--- src/rtl/serial_cmp_pkg.sv ---
// Shared definitions for the bit-serial magnitude comparator: FSM encodings
// and result-slot indices used by consumers of the eq/gt/lt triple.
package serial_cmp_pkg;

  typedef enum logic [1:0] {
    ST_IDLE = 2'd0,
    ST_SCAN = 2'd1,
    ST_DONE = 2'd2
  } state_t;

  localparam int RES_EQ = 0;
  localparam int RES_GT = 1;
  localparam int RES_LT = 2;

endpackage

--- src/rtl/comparator.sv ---
// 1-bit equality cell: eq is high when both input bits match.
module comparator (
  input  logic i0,
  input  logic i1,
  output logic eq
);

  assign eq = ~(i0 ^ i1);

endmodule

--- src/rtl/serial_compare_ctrl.sv ---
// Bit-serial unsigned magnitude comparator: streams operand bits MSB first
// through one 1-bit equality cell and reports eq/gt/lt plus bits examined.
module serial_compare_ctrl
  import serial_cmp_pkg::*;
#(
  parameter  int WIDTH      = 8,
  parameter  bit EARLY_EXIT = 1'b1,
  localparam int CW         = $clog2(WIDTH + 1)
) (
  input  logic             clk,
  input  logic             rst_n,
  input  logic             in_valid,
  output logic             in_ready,
  input  logic [WIDTH-1:0] a,
  input  logic [WIDTH-1:0] b,
  output logic             out_valid,
  input  logic             out_ready,
  output logic             eq,
  output logic             gt,
  output logic             lt,
  output logic [CW-1:0]    cycles,
  output logic             busy
);

  // Handshake contract: a transfer happens on a rising edge where valid and
  // ready are both high; valid-side data must hold until that edge.

  state_t           state;
  state_t           state_nxt;
  logic [WIDTH-1:0] a_sh;
  logic [WIDTH-1:0] b_sh;
  logic [CW-1:0]    idx;
  logic             cmp_eq;
  logic             diff_now;
  logic             scan_exit;

  comparator u_cmp (
    .i0 (a_sh[WIDTH-1]),
    .i1 (b_sh[WIDTH-1]),
    .eq (cmp_eq)
  );

  assign in_ready  = (state == ST_IDLE);
  assign out_valid = (state == ST_DONE);
  assign busy      = !in_ready;

  // A difference counts only once; gt/lt are sticky for the rest of the scan.
  assign diff_now  = (state == ST_SCAN) && !cmp_eq && !(gt || lt);
  assign scan_exit = (idx == '0) || (EARLY_EXIT && diff_now);

  always_comb begin
    state_nxt = state;
    case (state)
      ST_IDLE: if (in_valid)  state_nxt = ST_SCAN;
      ST_SCAN: if (scan_exit) state_nxt = ST_DONE;
      ST_DONE: if (out_ready) state_nxt = ST_IDLE;
      default:                state_nxt = ST_IDLE;
    endcase
  end

  always_ff @(posedge clk or negedge rst_n) begin
    if (!rst_n) begin
      state <= ST_IDLE;
    end else begin
      state <= state_nxt;
    end
  end

  always_ff @(posedge clk or negedge rst_n) begin
    if (!rst_n) begin
      a_sh   <= '0;
      b_sh   <= '0;
      idx    <= '0;
      eq     <= 1'b0;
      gt     <= 1'b0;
      lt     <= 1'b0;
      cycles <= '0;
    end else begin
      case (state)
        ST_IDLE: begin
          if (in_valid) begin
            a_sh   <= a;
            b_sh   <= b;
            idx    <= CW'(WIDTH - 1);
            eq     <= 1'b0;
            gt     <= 1'b0;
            lt     <= 1'b0;
            cycles <= '0;
          end
        end
        ST_SCAN: begin
          cycles <= cycles + CW'(1);
          a_sh   <= {a_sh[WIDTH-2:0], 1'b0};
          b_sh   <= {b_sh[WIDTH-2:0], 1'b0};
          if (idx != '0) idx <= idx - CW'(1);
          if (diff_now) begin
            gt <= a_sh[WIDTH-1];
            lt <= ~a_sh[WIDTH-1];
          end
          // Equality is only known once the scan ends without any difference.
          if (scan_exit && !diff_now && !gt && !lt) eq <= 1'b1;
        end
        default: ;
      endcase
    end
  end

endmodule

--- config.mk ---
export PLATFORM = asap7
export DESIGN_NAME = serial_compare_ctrl
export DESIGN_NICKNAME = d
export VERILOG_FILES = /design/src/rtl/serial_cmp_pkg.sv /design/src/rtl/comparator.sv /design/src/rtl/serial_compare_ctrl.sv
export SDC_FILE = /design/constraint.sdc
export NUM_CORES = 1
export LEC_CHECK = 0
export BUFFER_PORTS_ARGS = -buffer_cell BUFx4_ASAP7_75t_R
export CAP_MARGIN = 5
export CORE_MARGIN = 1
export CORE_UTILIZATION = 30
export CORNER = WC
export CTS_BUF_LIST = BUFx4_ASAP7_75t_R BUFx8_ASAP7_75t_R
export DETAILED_ROUTE_END_ITERATION = 10
export SYNTH_ARGS = -nofsm -noshare
export SYNTH_HDL_FRONTEND = slang
export SYNTH_SLANG_ARGS = --single-unit
--- constraint.sdc ---
# times in ps, capacitances in fF
create_clock -name clk -period 450 [get_ports clk]
set_input_delay 45 -clock clk [delete_from_list [all_inputs] [get_ports clk]]
set_output_delay 45 -clock clk [all_outputs]
set_load 5 [all_outputs]
; After elaboration in Yosys (flattened, before gate mapping)
; Index checks and enable logic that the tools add are counted.
[totals]
ff_bits = 29
latch_bits = 0
ramBits = 0
romBits = 0
inputBits = 20
wordCells = 61
mem_count = 0
[classes]
add_sub_neg = 2
mul = 0
n_div = 0
magnitude_cmp = 0
eq_ne = 8
shift = 0
mux = 20
bitwise_logic = 2
reduce_logical = 21
[op_table]
columns = op, count
row1 = one-hot mux 8 bit (2 select lines), 2
row2 = two-way mux 8 bit, 2
row3 = one-hot mux 4 bit (2 select lines), 2
row4 = two-way mux 4 bit, 3
row5 = AND reduction 3 bit, 4
row6 = two-way mux 2 bit, 3
row7 = "inequality test 2 x 1 -> 1 bit, second input constant", 3
row8 = "inequality test 2 bit, second input constant", 3
row9 = one-hot mux 1 bit (2 select lines), 3
row10 = one-hot mux 2 bit (3 select lines), 1
row11 = logical AND 1 bit, 5
row12 = logical NOT 1 bit, 5
row13 = "adder 4 x 1 -> 4 bit, second input constant", 1
row14 = logical NOT 4 bit, 1
row15 = two-way mux 1 bit, 4
row16 = nonzero test 4 bit, 1
row17 = "subtractor 4 x 1 -> 4 bit, second input constant", 1
row18 = "== test 2 x 1 -> 1 bit, second input constant", 1
row19 = "== test 2 bit, second input constant", 1
row20 = logical NOT 2 bit, 1
row21 = logical OR 1 bit, 2
row22 = AND reduction 2 bit, 1
row23 = nonzero test 2 bit, 1
row24 = NOT 1 bit, 1
row25 = bitwise XOR 1 bit, 1

; Longest topological paths before layout
; Gate-level depths: netlist of the first run.
[depth]
depth_word = 9
depth_mapped = 6
mapped_depth_nobuf = 5

; Cells and area by module
; Synthesis of the first run repeated with hierarchy kept, for this count alone.
[hier_totals]
cells_unflattened = 157
area_unflattened_um2 = 23.138
[modules_own_cells]
columns = mod, instances, cells_per_inst, area_per_inst_um2, seq_area_each_um2
row1 = serial_compare_ctrl, 1, 156, 22.964, 10.993
row2 = comparator, 1, 1, 0.175, 0.000

; Worst setup path before layout of the first run
; No wires, ideal clock.
[synth_path]
kind = reg-to-reg
startpoint = register state[0]
endpoint = register lt
setup_time_ps = 33.3
arrival_ps = 296.5
t_required_ps = 416.7
path_slack_ps = 120.2
path_stages_with_launch = 7
path_buffers = 2
path_cell_list = DFFASRHQNx1 -> BUFx6f -> NAND2x2 -> INVx3 -> NAND2x2 -> AO32x1 -> BUFx2
[synth_via]
word_cells_on_any_way = 9
cone_classes = eq/ne: 3 / mux: 1 / reduce/logical: 5
[synth_rtl]
columns = element, line_no
row1 = from (decl), serial_compare_ctrl.sv:28  ; state_t state;
row2 = from (signal assigned), serial_compare_ctrl.sv:65  ; state <= state_nxt;
row3 = logical NOT 2 bit *, --
row4 = via in_ready, serial_compare_ctrl.sv:13  ; output logic in_ready,
row5 = inequality test 2 bit (no source line) or nonzero test 2 bit (tied branches), --
row6 = AND reduction 3 bit (no source line), --
row7 = to (signal assigned), serial_compare_ctrl.sv:98  ; lt <= ~a_sh[WIDTH-1];
row8 = to (decl), serial_compare_ctrl.sv:20  ; output logic lt,
; The timed path passes the listed nets; every way through them passes the cells marked *.
; A chain may end at the register's enable or synchronous reset.

; Worst setup path after layout of the first run
[layout_path]
startpoint = register state[1]
endpoint = output in_ready
[layout_via]
elab_chain_cells = 1
[layout_rtl]
columns = element, line_no
row1 = logical NOT 2 bit, serial_compare_ctrl.sv:43  ; assign in_ready = (state == ST_IDLE);
row2 = to (decl), serial_compare_ctrl.sv:13
; Every way passes these cells.

==> results.ini, run 1 <==
[detailed_routing]
firstDrtPassIters=4
drt_wl_total_um=430
wl_m2_um=176
ant_nets=0
vias=1609
drtIter0Drc=39
drc=0
wire_per_inst_um=1.55
wl_m3_um=195
vias_per_cell=5.79
wl_m4_um=42

[synthesis]
yosysWarnings=1
synth.area.top_cells=DFFASRHQNx1, OA211x2, AOI21x1
syn_avg_cell_area_um2=0.144
yosysTopAreaCellShare_pct=48.3
yosys_register_bits=29
synthCells=158
yosys.area_share.xor_xnor_pct=2.82
synth_compound_area_share_pct=24.3
synth_top_area_cell=DFFASRHQNx1
ys_seq_area_share_pct=48.3
synth_fa_ha_area_share_pct=0
synth-simple-area-share_pct=13.1
synth_comb_area_leader=compound AO/OA/AOI/OAI gates
syn-cell-area_um2=22.8
ys_types=29

[timing]
relSlewSlack_pct=58.3
fmax_ghz=2.41
tns_ps=0
hold_viol_final=0
skew_ps=5.32
drv_slew=0
rsz0062_at_grt=no
whs_ps=4.50
tightest_slew_ps=133
period_needed_ps=416
setup_viol=0
final.period_utilization_pct=92.4

[power_and_ir_drop]
ir_worst_vdd_uv=2660
seqPwrFrac_pct=35.4
powerDensity_nw_per_um2=11700
p_int_uw=208
p_leak_uw=0.265
power.total_uw=339
p_sw_uw=130
clkPwrFrac_pct=14.1
combPwrFrac_pct=50.5
switching_share_pct=38.5

[finish]
diodes=0
fin_nets=235
final_common_cell=BUFx4
syn_to_final_growth_pct=27.1
utilization_pct=40.0
final_cell_mix=BUFx4, DFFASRHQNx1, TIEHIx1
layout-drive-gt1-share_pct=34.7
finalInstanceArea_um2=29.0

[worst_setup_path]
crit_path_end=in_ready
crit_path_max_fanout=7
rrSetupSlack_ps=78
r2r-end=cycles[3]$_DFFE_PN0P_
r2r_cells=6
arrival_ps=371
crit_path_start_kind=flop
end_kind=output port
worstSetupPathType=reg -> out
critical_path.startpoint=state[1]$_DFFE_PN0P_
crit_required_ps=405
timing.rr.start=state[1]$_DFFE_PN0P_

[outcome]
status=complete, no violations

[die]
die_x_um=10.7
initial_core_util_pct=31.5
die_h_um=10.7
rows=31
top_level_ports=30
dieArea_um2=115
core_um2=72.3

[grt]
grt_max_degree=30
grt_pass1_vias=1517
grt_pass1_wl_um=705
track_usage_pct=4.97
gr-total-overflow=0

[placement]
dp.final_hpwl_um=320
routabilityCongestion=0.508
placed_area_um2=28.0
io_buffers=29

[run]
cap_violations=0

[clock_network]
cts_sinks=29
clkTransAtPathRegs_ps=30
clock_path_buffers=2
numCtsBuffers=5
clk_latency_ps=77
cts_tree=built
cts_max_level=2
root_buffer=BUFx4
post_cts_resized=0

[worst_hold_path]
hold_path_class=in -> async

==> per-layer routing <==
metal	track usage, %	share of wire, %
M5	1.73	3.5
M2	11.3	41
M4	2.45	9.8
M3	9.07	45
M7	0	0
M6	0	0
==> kinds of logic (layout without fill, tap and decap cells) <==
kind of cell | after synthesis | count (layout)
AOI/OAI and AO/OA | 49 | 49
xor gates and xnor gates | 4 | 4
buffers and inverters | 43 | 73
DFF | 29 | 29
other | 1 | 29
and+or+nand+nor | 32 | 32
==> power by group through the flow <==
| stage | combinational, µW | clock [µW] | sequential [µW] |
|---|---|---|---|
| after floorplan | 154 | 0 | 116 |
| after global placement | 170 | 0 | 122 |
| after detailed placement | 172 | 0 | 121 |
| after CTS | 172 | 48.4 | 120 |
| after global routing | 180 | 50.4 | 122 |
| final | 171 | 47.8 | 120 |
==> metrics by stage <==
step | instances | setup slack [ps]
floorplan | 186 | 120
global placement | 269 | 90.3
detailed placement | 269 | 84.3
CTS | 278 | 32.4
global route | 278 | 23.0
finish | 278 | 34.3
==> worst min path at each step <==
stage | to | start | slack [ps] | cells past startpoint
global placement | cycles[1]$_DFFE_PN0P_ | rst_n | 74 | 1
floorplan | a_sh[0]$_DFFE_PN0P_ | rst_n | 17 | 0
global route | a_sh[6]$_DFFE_PN0P_ | rst_n | 8 | 2
CTS | a_sh[6]$_DFFE_PN0P_ | rst_n | 7 | 2
detailed placement | cycles[1]$_DFFE_PN0P_ | rst_n | 74 | 1
finish | a_sh[6]$_DFFE_PN0P_ | rst_n | 4 | 2
==> sequential cells by signal, summed over array words and instances, names as in the netlist <==
signal	count
idx	4
eq	1
state	2
a_sh	8
cycles	4
lt	1
b_sh	8
gt	1
==> Yosys cell counts <==
master / number
OA211x2: 15
OAI21x1: 1
AO21x2: 1
AO21x1: 8
BUFx3: 1
AND4x1: 1
AO32x1: 4
OR4x1: 1
INVx1: 28
NAND2x2: 2
AND2x2: 3
NAND2x1: 3
OR3x1: 13
INVx4: 2
NOR2x1: 3
INVx3: 1
OA22x2: 1
BUFx6f: 3
AOI211x1: 1
AOI21x1: 14
AND3x1: 5
AND5x1: 1
BUFx2: 8
XNOR2x2: 3
TIEHIx1: 1
OA21x2: 3
XOR2x2: 1
OA33x2: 1
DFFASRHQNx1: 29
==> area by class of cell <==
cell class	count	area, µm²
fillers	397	43.4
well taps	62	1.81
clock buffers	7	0.860
multi-input cells	85	9.16
repair buffers	34	3.34
inverters	31	1.47
flip-flops and latches	29	11.0
tie cells	29	1.27
clock inverters	1	0.0583
==> timing repair <==
item                                    in CTS  in global routing
hold buffers                                 1                  0
endpoints found under the setup margin       0                  0
hold endpoints to repair                    29                  0
setup buffers                                0                  0
==> worst max-delay path, cell delays in order, from the launching register on <==
cell and delay, ps:
DFFASRHQNx1 138, BUFx2 61, NAND2x2 23, INVx3 20, BUFx4 50
Power figures use the tool's default switching activity.
==> inputs of run 2 (changes only) <==
--- a/config.mk
+++ b/config.mk
@@ -14,4 +14,6 @@
 export DETAILED_ROUTE_END_ITERATION = 10
 export SYNTH_ARGS = -nofsm -noshare
 export SYNTH_HDL_FRONTEND = slang
+export SYNTH_HIERARCHICAL = 1
+export SYNTH_MINIMUM_KEEP_SIZE = 0
 export SYNTH_SLANG_ARGS = --single-unit
==> results.ini, run 2 <==
[power_and_ir_drop]
seqPwrFrac_pct=35.8
combPwrFrac_pct=50.9
p_int_uw=205
p_leak_uw=0.280
switching_share_pct=40.3
powerDensity_nw_per_um2=11700
ir_worst_vdd_uv=2790
p_sw_uw=139
clkPwrFrac_pct=13.3

[synthesis]
synthCells=157
yosysTopAreaCellShare_pct=47.5
syn-cell-area_um2=23.1
yosysMostFrequentCell=DFFASRHQNx1
synthTopCellsByCount=DFFASRHQNx1, INVx1, AOI21x1
synthFlopType=DFFASRHQNx1
synth.area.top_cells=DFFASRHQNx1, AOI21x1, OA211x2
synth_top_area_cell=DFFASRHQNx1
yosysWarnings=33
synthArstFlopShare_pct=100
ys_types=32
syn_avg_cell_area_um2=0.147
ys_seq_area_share_pct=47.5
yosys_register_bits=29

[worst_hold_path]
hold_path_class=in -> async

[worst_setup_path]
slowest_stage=DFFASRHQNx1
slowest_delay_ps=133
timing.rr.start=state[1]$_DFFE_PN0P_
r2r-end=cycles[3]$_DFFE_PN0P_
path_cells=BUFx2 -> NAND2x2 -> INVx3 -> BUFx4
crit_path_start_kind=flop
arrival_ps=367
worstSetupPathType=reg -> out
end_kind=output port
crit_path_max_fanout=6
crit_required_ps=405
rrSetupSlack_ps=77
r2r_cells=6

[die]
core_um2=75.6
top_level_ports=30
initial_core_util_pct=30.6
die_h_um=10.8
die_x_um=10.8
dieArea_um2=116
rows=32

[timing]
whs_ps=4.99
setup_viol=0
final.period_utilization_pct=91.6
hold_viol_final=0
fmax_ghz=2.43
drv_slew=0
skew_ps=4.71
tightest_slew_ps=116
period_needed_ps=412
relSlewSlack_pct=63.9
tns_ps=0
rsz0062_at_grt=no

[clock_network]
numCtsBuffers=5
cts_max_level=2
cts_tree=built
clkTransAtPathRegs_ps=30
clk_latency_ps=77
root_buffer=BUFx4
cts_setup_buffers=0
ctsHoldBuffers=1
clock_path_buffers=2
cts_sinks=29
post_cts_resized=0

[grt]
m2_usage_pct=12.3
busiest_layer=M2
grt_util_m4_pct=2.46
grt_pass1_vias=1416
gr-total-overflow=0
grt_max_degree=30
grt_pass1_wl_um=704
use_m3_pct=8.71
track_usage_pct=5.02

[placement]
dp.final_hpwl_um=330
io_buffers=29
routabilityCongestion=0.531
dp_cells=273

[finish]
final_cell_count_no_fill=282
syn_to_final_growth_pct=26.8
layout-drive-gt1-share_pct=34.4
final_common_cell=BUFx4
utilization_pct=38.8
diodes=0
final_cell_mix=BUFx4, DFFASRHQNx1, TIEHIx1
multiInputGateArea_um2=9.52
fin_nets=237
num-fill-cells=405
top_regs=a_sh: 8 flops, b_sh: 8 flops
final-seq-area_um2=11.0

[run]
cap_violations=0

[detailed_routing]
vias=1648
drc=0
vias_per_cell=5.84
drtIter0Drc=44
drt_wl_total_um=446
wire_per_inst_um=1.58
firstDrtPassIters=2
ant_nets=0

[outcome]
status=complete, no violations

==> run 2: cell types whose count changed after synthesis, moves of 2 or more <==
| cell | previous run | this run |
|---|---|---|
| AOI21x1 | 14 | 18 |
| XNOR2x2 | 3 | 1 |
| BUFx12f | 0 | 2 |
| BUFx6f | 3 | 1 |
| OA21x2 | 3 | 5 |
| AO32x1 | 4 | 2 |
| BUFx2 | 8 | 4 |
| INVx1 | 28 | 26 |
==> run 2: worst max-delay path, delay by kind of cell, from the launching register on <==
kind | cells | cell delay [ps]
buffers and inverters | 3 | 128
flip-flops | 1 | 133
AND/OR/NAND/NOR | 1 | 27
==> run 2: routing by layer <==
metal | vias to the layer above | wire (µm)
M7 | - | 0
M6 | 0 | 0
M5 | 0 | 11
M4 | 21 | 45
M3 | 103 | 206
M2 | 905 | 183
M1 | 619 | -
==> run 2: per-stage QoR <==
step	area [µm²]	worst slack [ps]	power (µW)
2_1_floorplan	24.4	109	277
3_3_place_gp	28.4	83.0	299
3_5_place_dp	28.4	81.3	300
4_1_cts	29.3	35.3	346
5_1_grt	29.3	22.3	358
6_report	29.3	37.8	344
==> run 2: logic make-up (layout without fill, tap and decap cells) <==
kind of cell           count (synthesis)  in the layout  synth area share [%]
AO/OA/AOI/OAI                         52             52                  25.0
buffers and inverters                 38             71                  11.2
AND/OR/NAND/NOR                       33             33                  13.4
flip-flops                            29             29                  47.5
XOR/XNOR                               4              4                  2.84
other                                  1             29                 0.189
==> run 2: final cells by class <==
type	count	share of cell area [%]
clock inverters	1	0.248
multi-input cells	89	32.4
tie cells	29	4.32
inverters	29	4.92
clock buffers	7	2.68
repair buffers	34	11.6
flip-flops and latches	29	37.5
well taps	64	6.36
==> run 2: worst max path at each step <==
stage	start	endpoint	depth (start not counted)
after floorplan	state[1]$_DFFE_PN0P_	cycles[3]$_DFFE_PN0P_	6
after global placement	state[0]$_DFFE_PN0P_	cycles[2]$_DFFE_PN0P_	4
after detailed placement	state[0]$_DFFE_PN0P_	cycles[2]$_DFFE_PN0P_	4
after CTS	state[1]$_DFFE_PN0P_	in_ready	4
after global routing	state[1]$_DFFE_PN0P_	in_ready	4
final	state[1]$_DFFE_PN0P_	in_ready	4
==> run 2: power by group through the flow <==
stage | registers [µW] | clock network [µW] | logic, µW
6_report | 123 | 45.9 | 175
5_1_grt | 125 | 48.8 | 184
4_1_cts | 123 | 46.8 | 176
3_5_place_dp | 124 | 0 | 176
3_3_place_gp | 124 | 0 | 175
2_1_floorplan | 118 | 0 | 159
==> inputs of run 3 (changes only) <==
--- a/config.mk
+++ b/config.mk
@@ -7,7 +7,7 @@
 export LEC_CHECK = 0
 export BUFFER_PORTS_ARGS = -buffer_cell BUFx4_ASAP7_75t_R
 export CAP_MARGIN = 5
-export CORE_MARGIN = 1
+export CORE_ASPECT_RATIO = 0.75
 export CORE_UTILIZATION = 30
 export CORNER = WC
 export CTS_BUF_LIST = BUFx4_ASAP7_75t_R BUFx8_ASAP7_75t_R
==> results.ini, run 3 (same netlist as run 2, synthesis figures left out) <==
[outcome]
status=complete, no violations

[grt]
grt_max_degree=30
grt_pass1_vias=1509
track_usage_pct=5.14
gr-total-overflow=0
grt_pass1_wl_um=739

[timing]
hold_viol_final=0
relSlewSlack_pct=47.8
post-route-worst-setup-slack_ps=19.0
skew_ps=5.21
tightest_slew_ps=167
setup_viol=0
final.period_utilization_pct=95.8
drv_slew=0
whs_ps=3.06
period_needed_ps=431
tns_ps=0
rsz0062_at_grt=no
fmax_ghz=2.32

[detailed_routing]
wire_per_inst_um=1.66
drtIter0Drc=64
drt_wl_total_um=452
wl_m2_um=204
vias=1597
firstDrtPassIters=2
drc=0
vias_per_cell=5.87
wl_m3_um=187
ant_nets=0
wl_m4_um=40

[power_and_ir_drop]
p_leak_uw=0.280
ir_worst_vdd_uv=3870
powerDensity_nw_per_um2=11900

[placement]
routabilityCongestion=0.508
io_buffers=29
dpl_worst_slack_ps=64.6
dp.final_hpwl_um=333

[run]
cap_violations=0

[finish]
final_cell_mix=BUFx4, DFFASRHQNx1, TIEHIx1
layout-drive-gt1-share_pct=34.4
num-fill-cells=370
diodes=0
top_regs=a_sh: 8 flops, b_sh: 8 flops
syn_to_final_growth_pct=25.6
fin_nets=237
final_common_cell=BUFx4

[clock_network]
ctsHoldBuffers=1
root_buffer=BUFx4
cts_tree=built
cts_sinks=29
post_cts_resized=0
cts_setup_buffers=0
numCtsBuffers=5
clock_path_buffers=2
clk_latency_ps=78
cts_max_level=2
clkTransAtPathRegs_ps=31

[die]
initial_core_util_pct=31.4
top_level_ports=30
dieArea_um2=117
rows=27
die_h_um=9.61
die_x_um=12.1
core_um2=73.6

[worst_setup_path]
worstSetupPathType=reg -> out
crit_path_start_kind=flop
crit_path_max_fanout=8
r2r-end=a_sh[1]$_DFFE_PN0P_
rrSetupSlack_ps=67
critical_path.startpoint=state[0]$_DFFE_PN0P_
arrival_ps=386
r2r_cells=4
timing.rr.start=state[0]$_DFFE_PN0P_
crit_required_ps=405
end_kind=output port

[worst_hold_path]
hold_path_class=in -> async

run 3: cell count changes in the layout (fill, tap and decap cells not counted):
cell	before	now
BUFx3	0	1
BUFx6f	1	0
INVx2	0	1
INVx3	2	1
BUFx4	35	34
BUFx8	1	2
run 3: power by group:
group          internal (µW)  leakage (µW)  switching [µW]
sequential              97.2        0.0695            25.6
combinational           81.9         0.195            91.2
clock                   27.7        0.0156            21.3
run 3: worst max path at each step:
stage          slack [ps]  cells past startpoint                     to
5_1_grt                 3                      3              out_valid
3_3_place_gp           70                      4    a_sh[1]$_DFFE_PN0P_
4_1_cts                15                      3              out_valid
3_5_place_dp           65                      4    a_sh[7]$_DFFE_PN0P_
2_1_floorplan         109                      6  cycles[3]$_DFFE_PN0P_
6_report               19                      3              out_valid
run 3: critical path, cell delays in order, from the launching register on:
cell and delay [ps]:
DFFASRHQNx1 157, BUFx2 69, AND2x2 36, BUFx4 46
run 3: through the flow:
stage	power [µW]	area, µm²	util [%]	std cells
CTS	347	29.1	39.5	272
floorplan	277	24.4	-	185
detailed placement	298	28.1	38.1	263
global route	361	29.1	39.5	272
global placement	298	28.1	38.1	263
finish	345	29.1	39.5	272
run 3: cell type report:
| class | instances | area (µm²) | share of cell area (%) |
|---|---|---|---|
| multi-input combinational | 89 | 9.52 | 32.8 |
| timing repair buffer | 34 | 3.34 | 11.5 |
| tie | 29 | 1.27 | 4.37 |
| tap | 54 | 1.57 | 5.42 |
| inverter | 29 | 1.44 | 4.97 |
| clock inverter | 1 | 0.0583 | 0.201 |
| clock buffer | 7 | 0.860 | 2.96 |
| sequential | 29 | 11.0 | 37.8 |
run 3: routing by layer:
metal | share of wire, % | up-vias | track usage, %
M1 | - | 619 | -
M2 | 45 | 870 | 13.0
M3 | 41 | 84 | 7.96
M4 | 8.8 | 24 | 2.08
M5 | 4.4 | 0 | 2.37
M6 | 0 | 0 | 0
M7 | 0 | - | 0
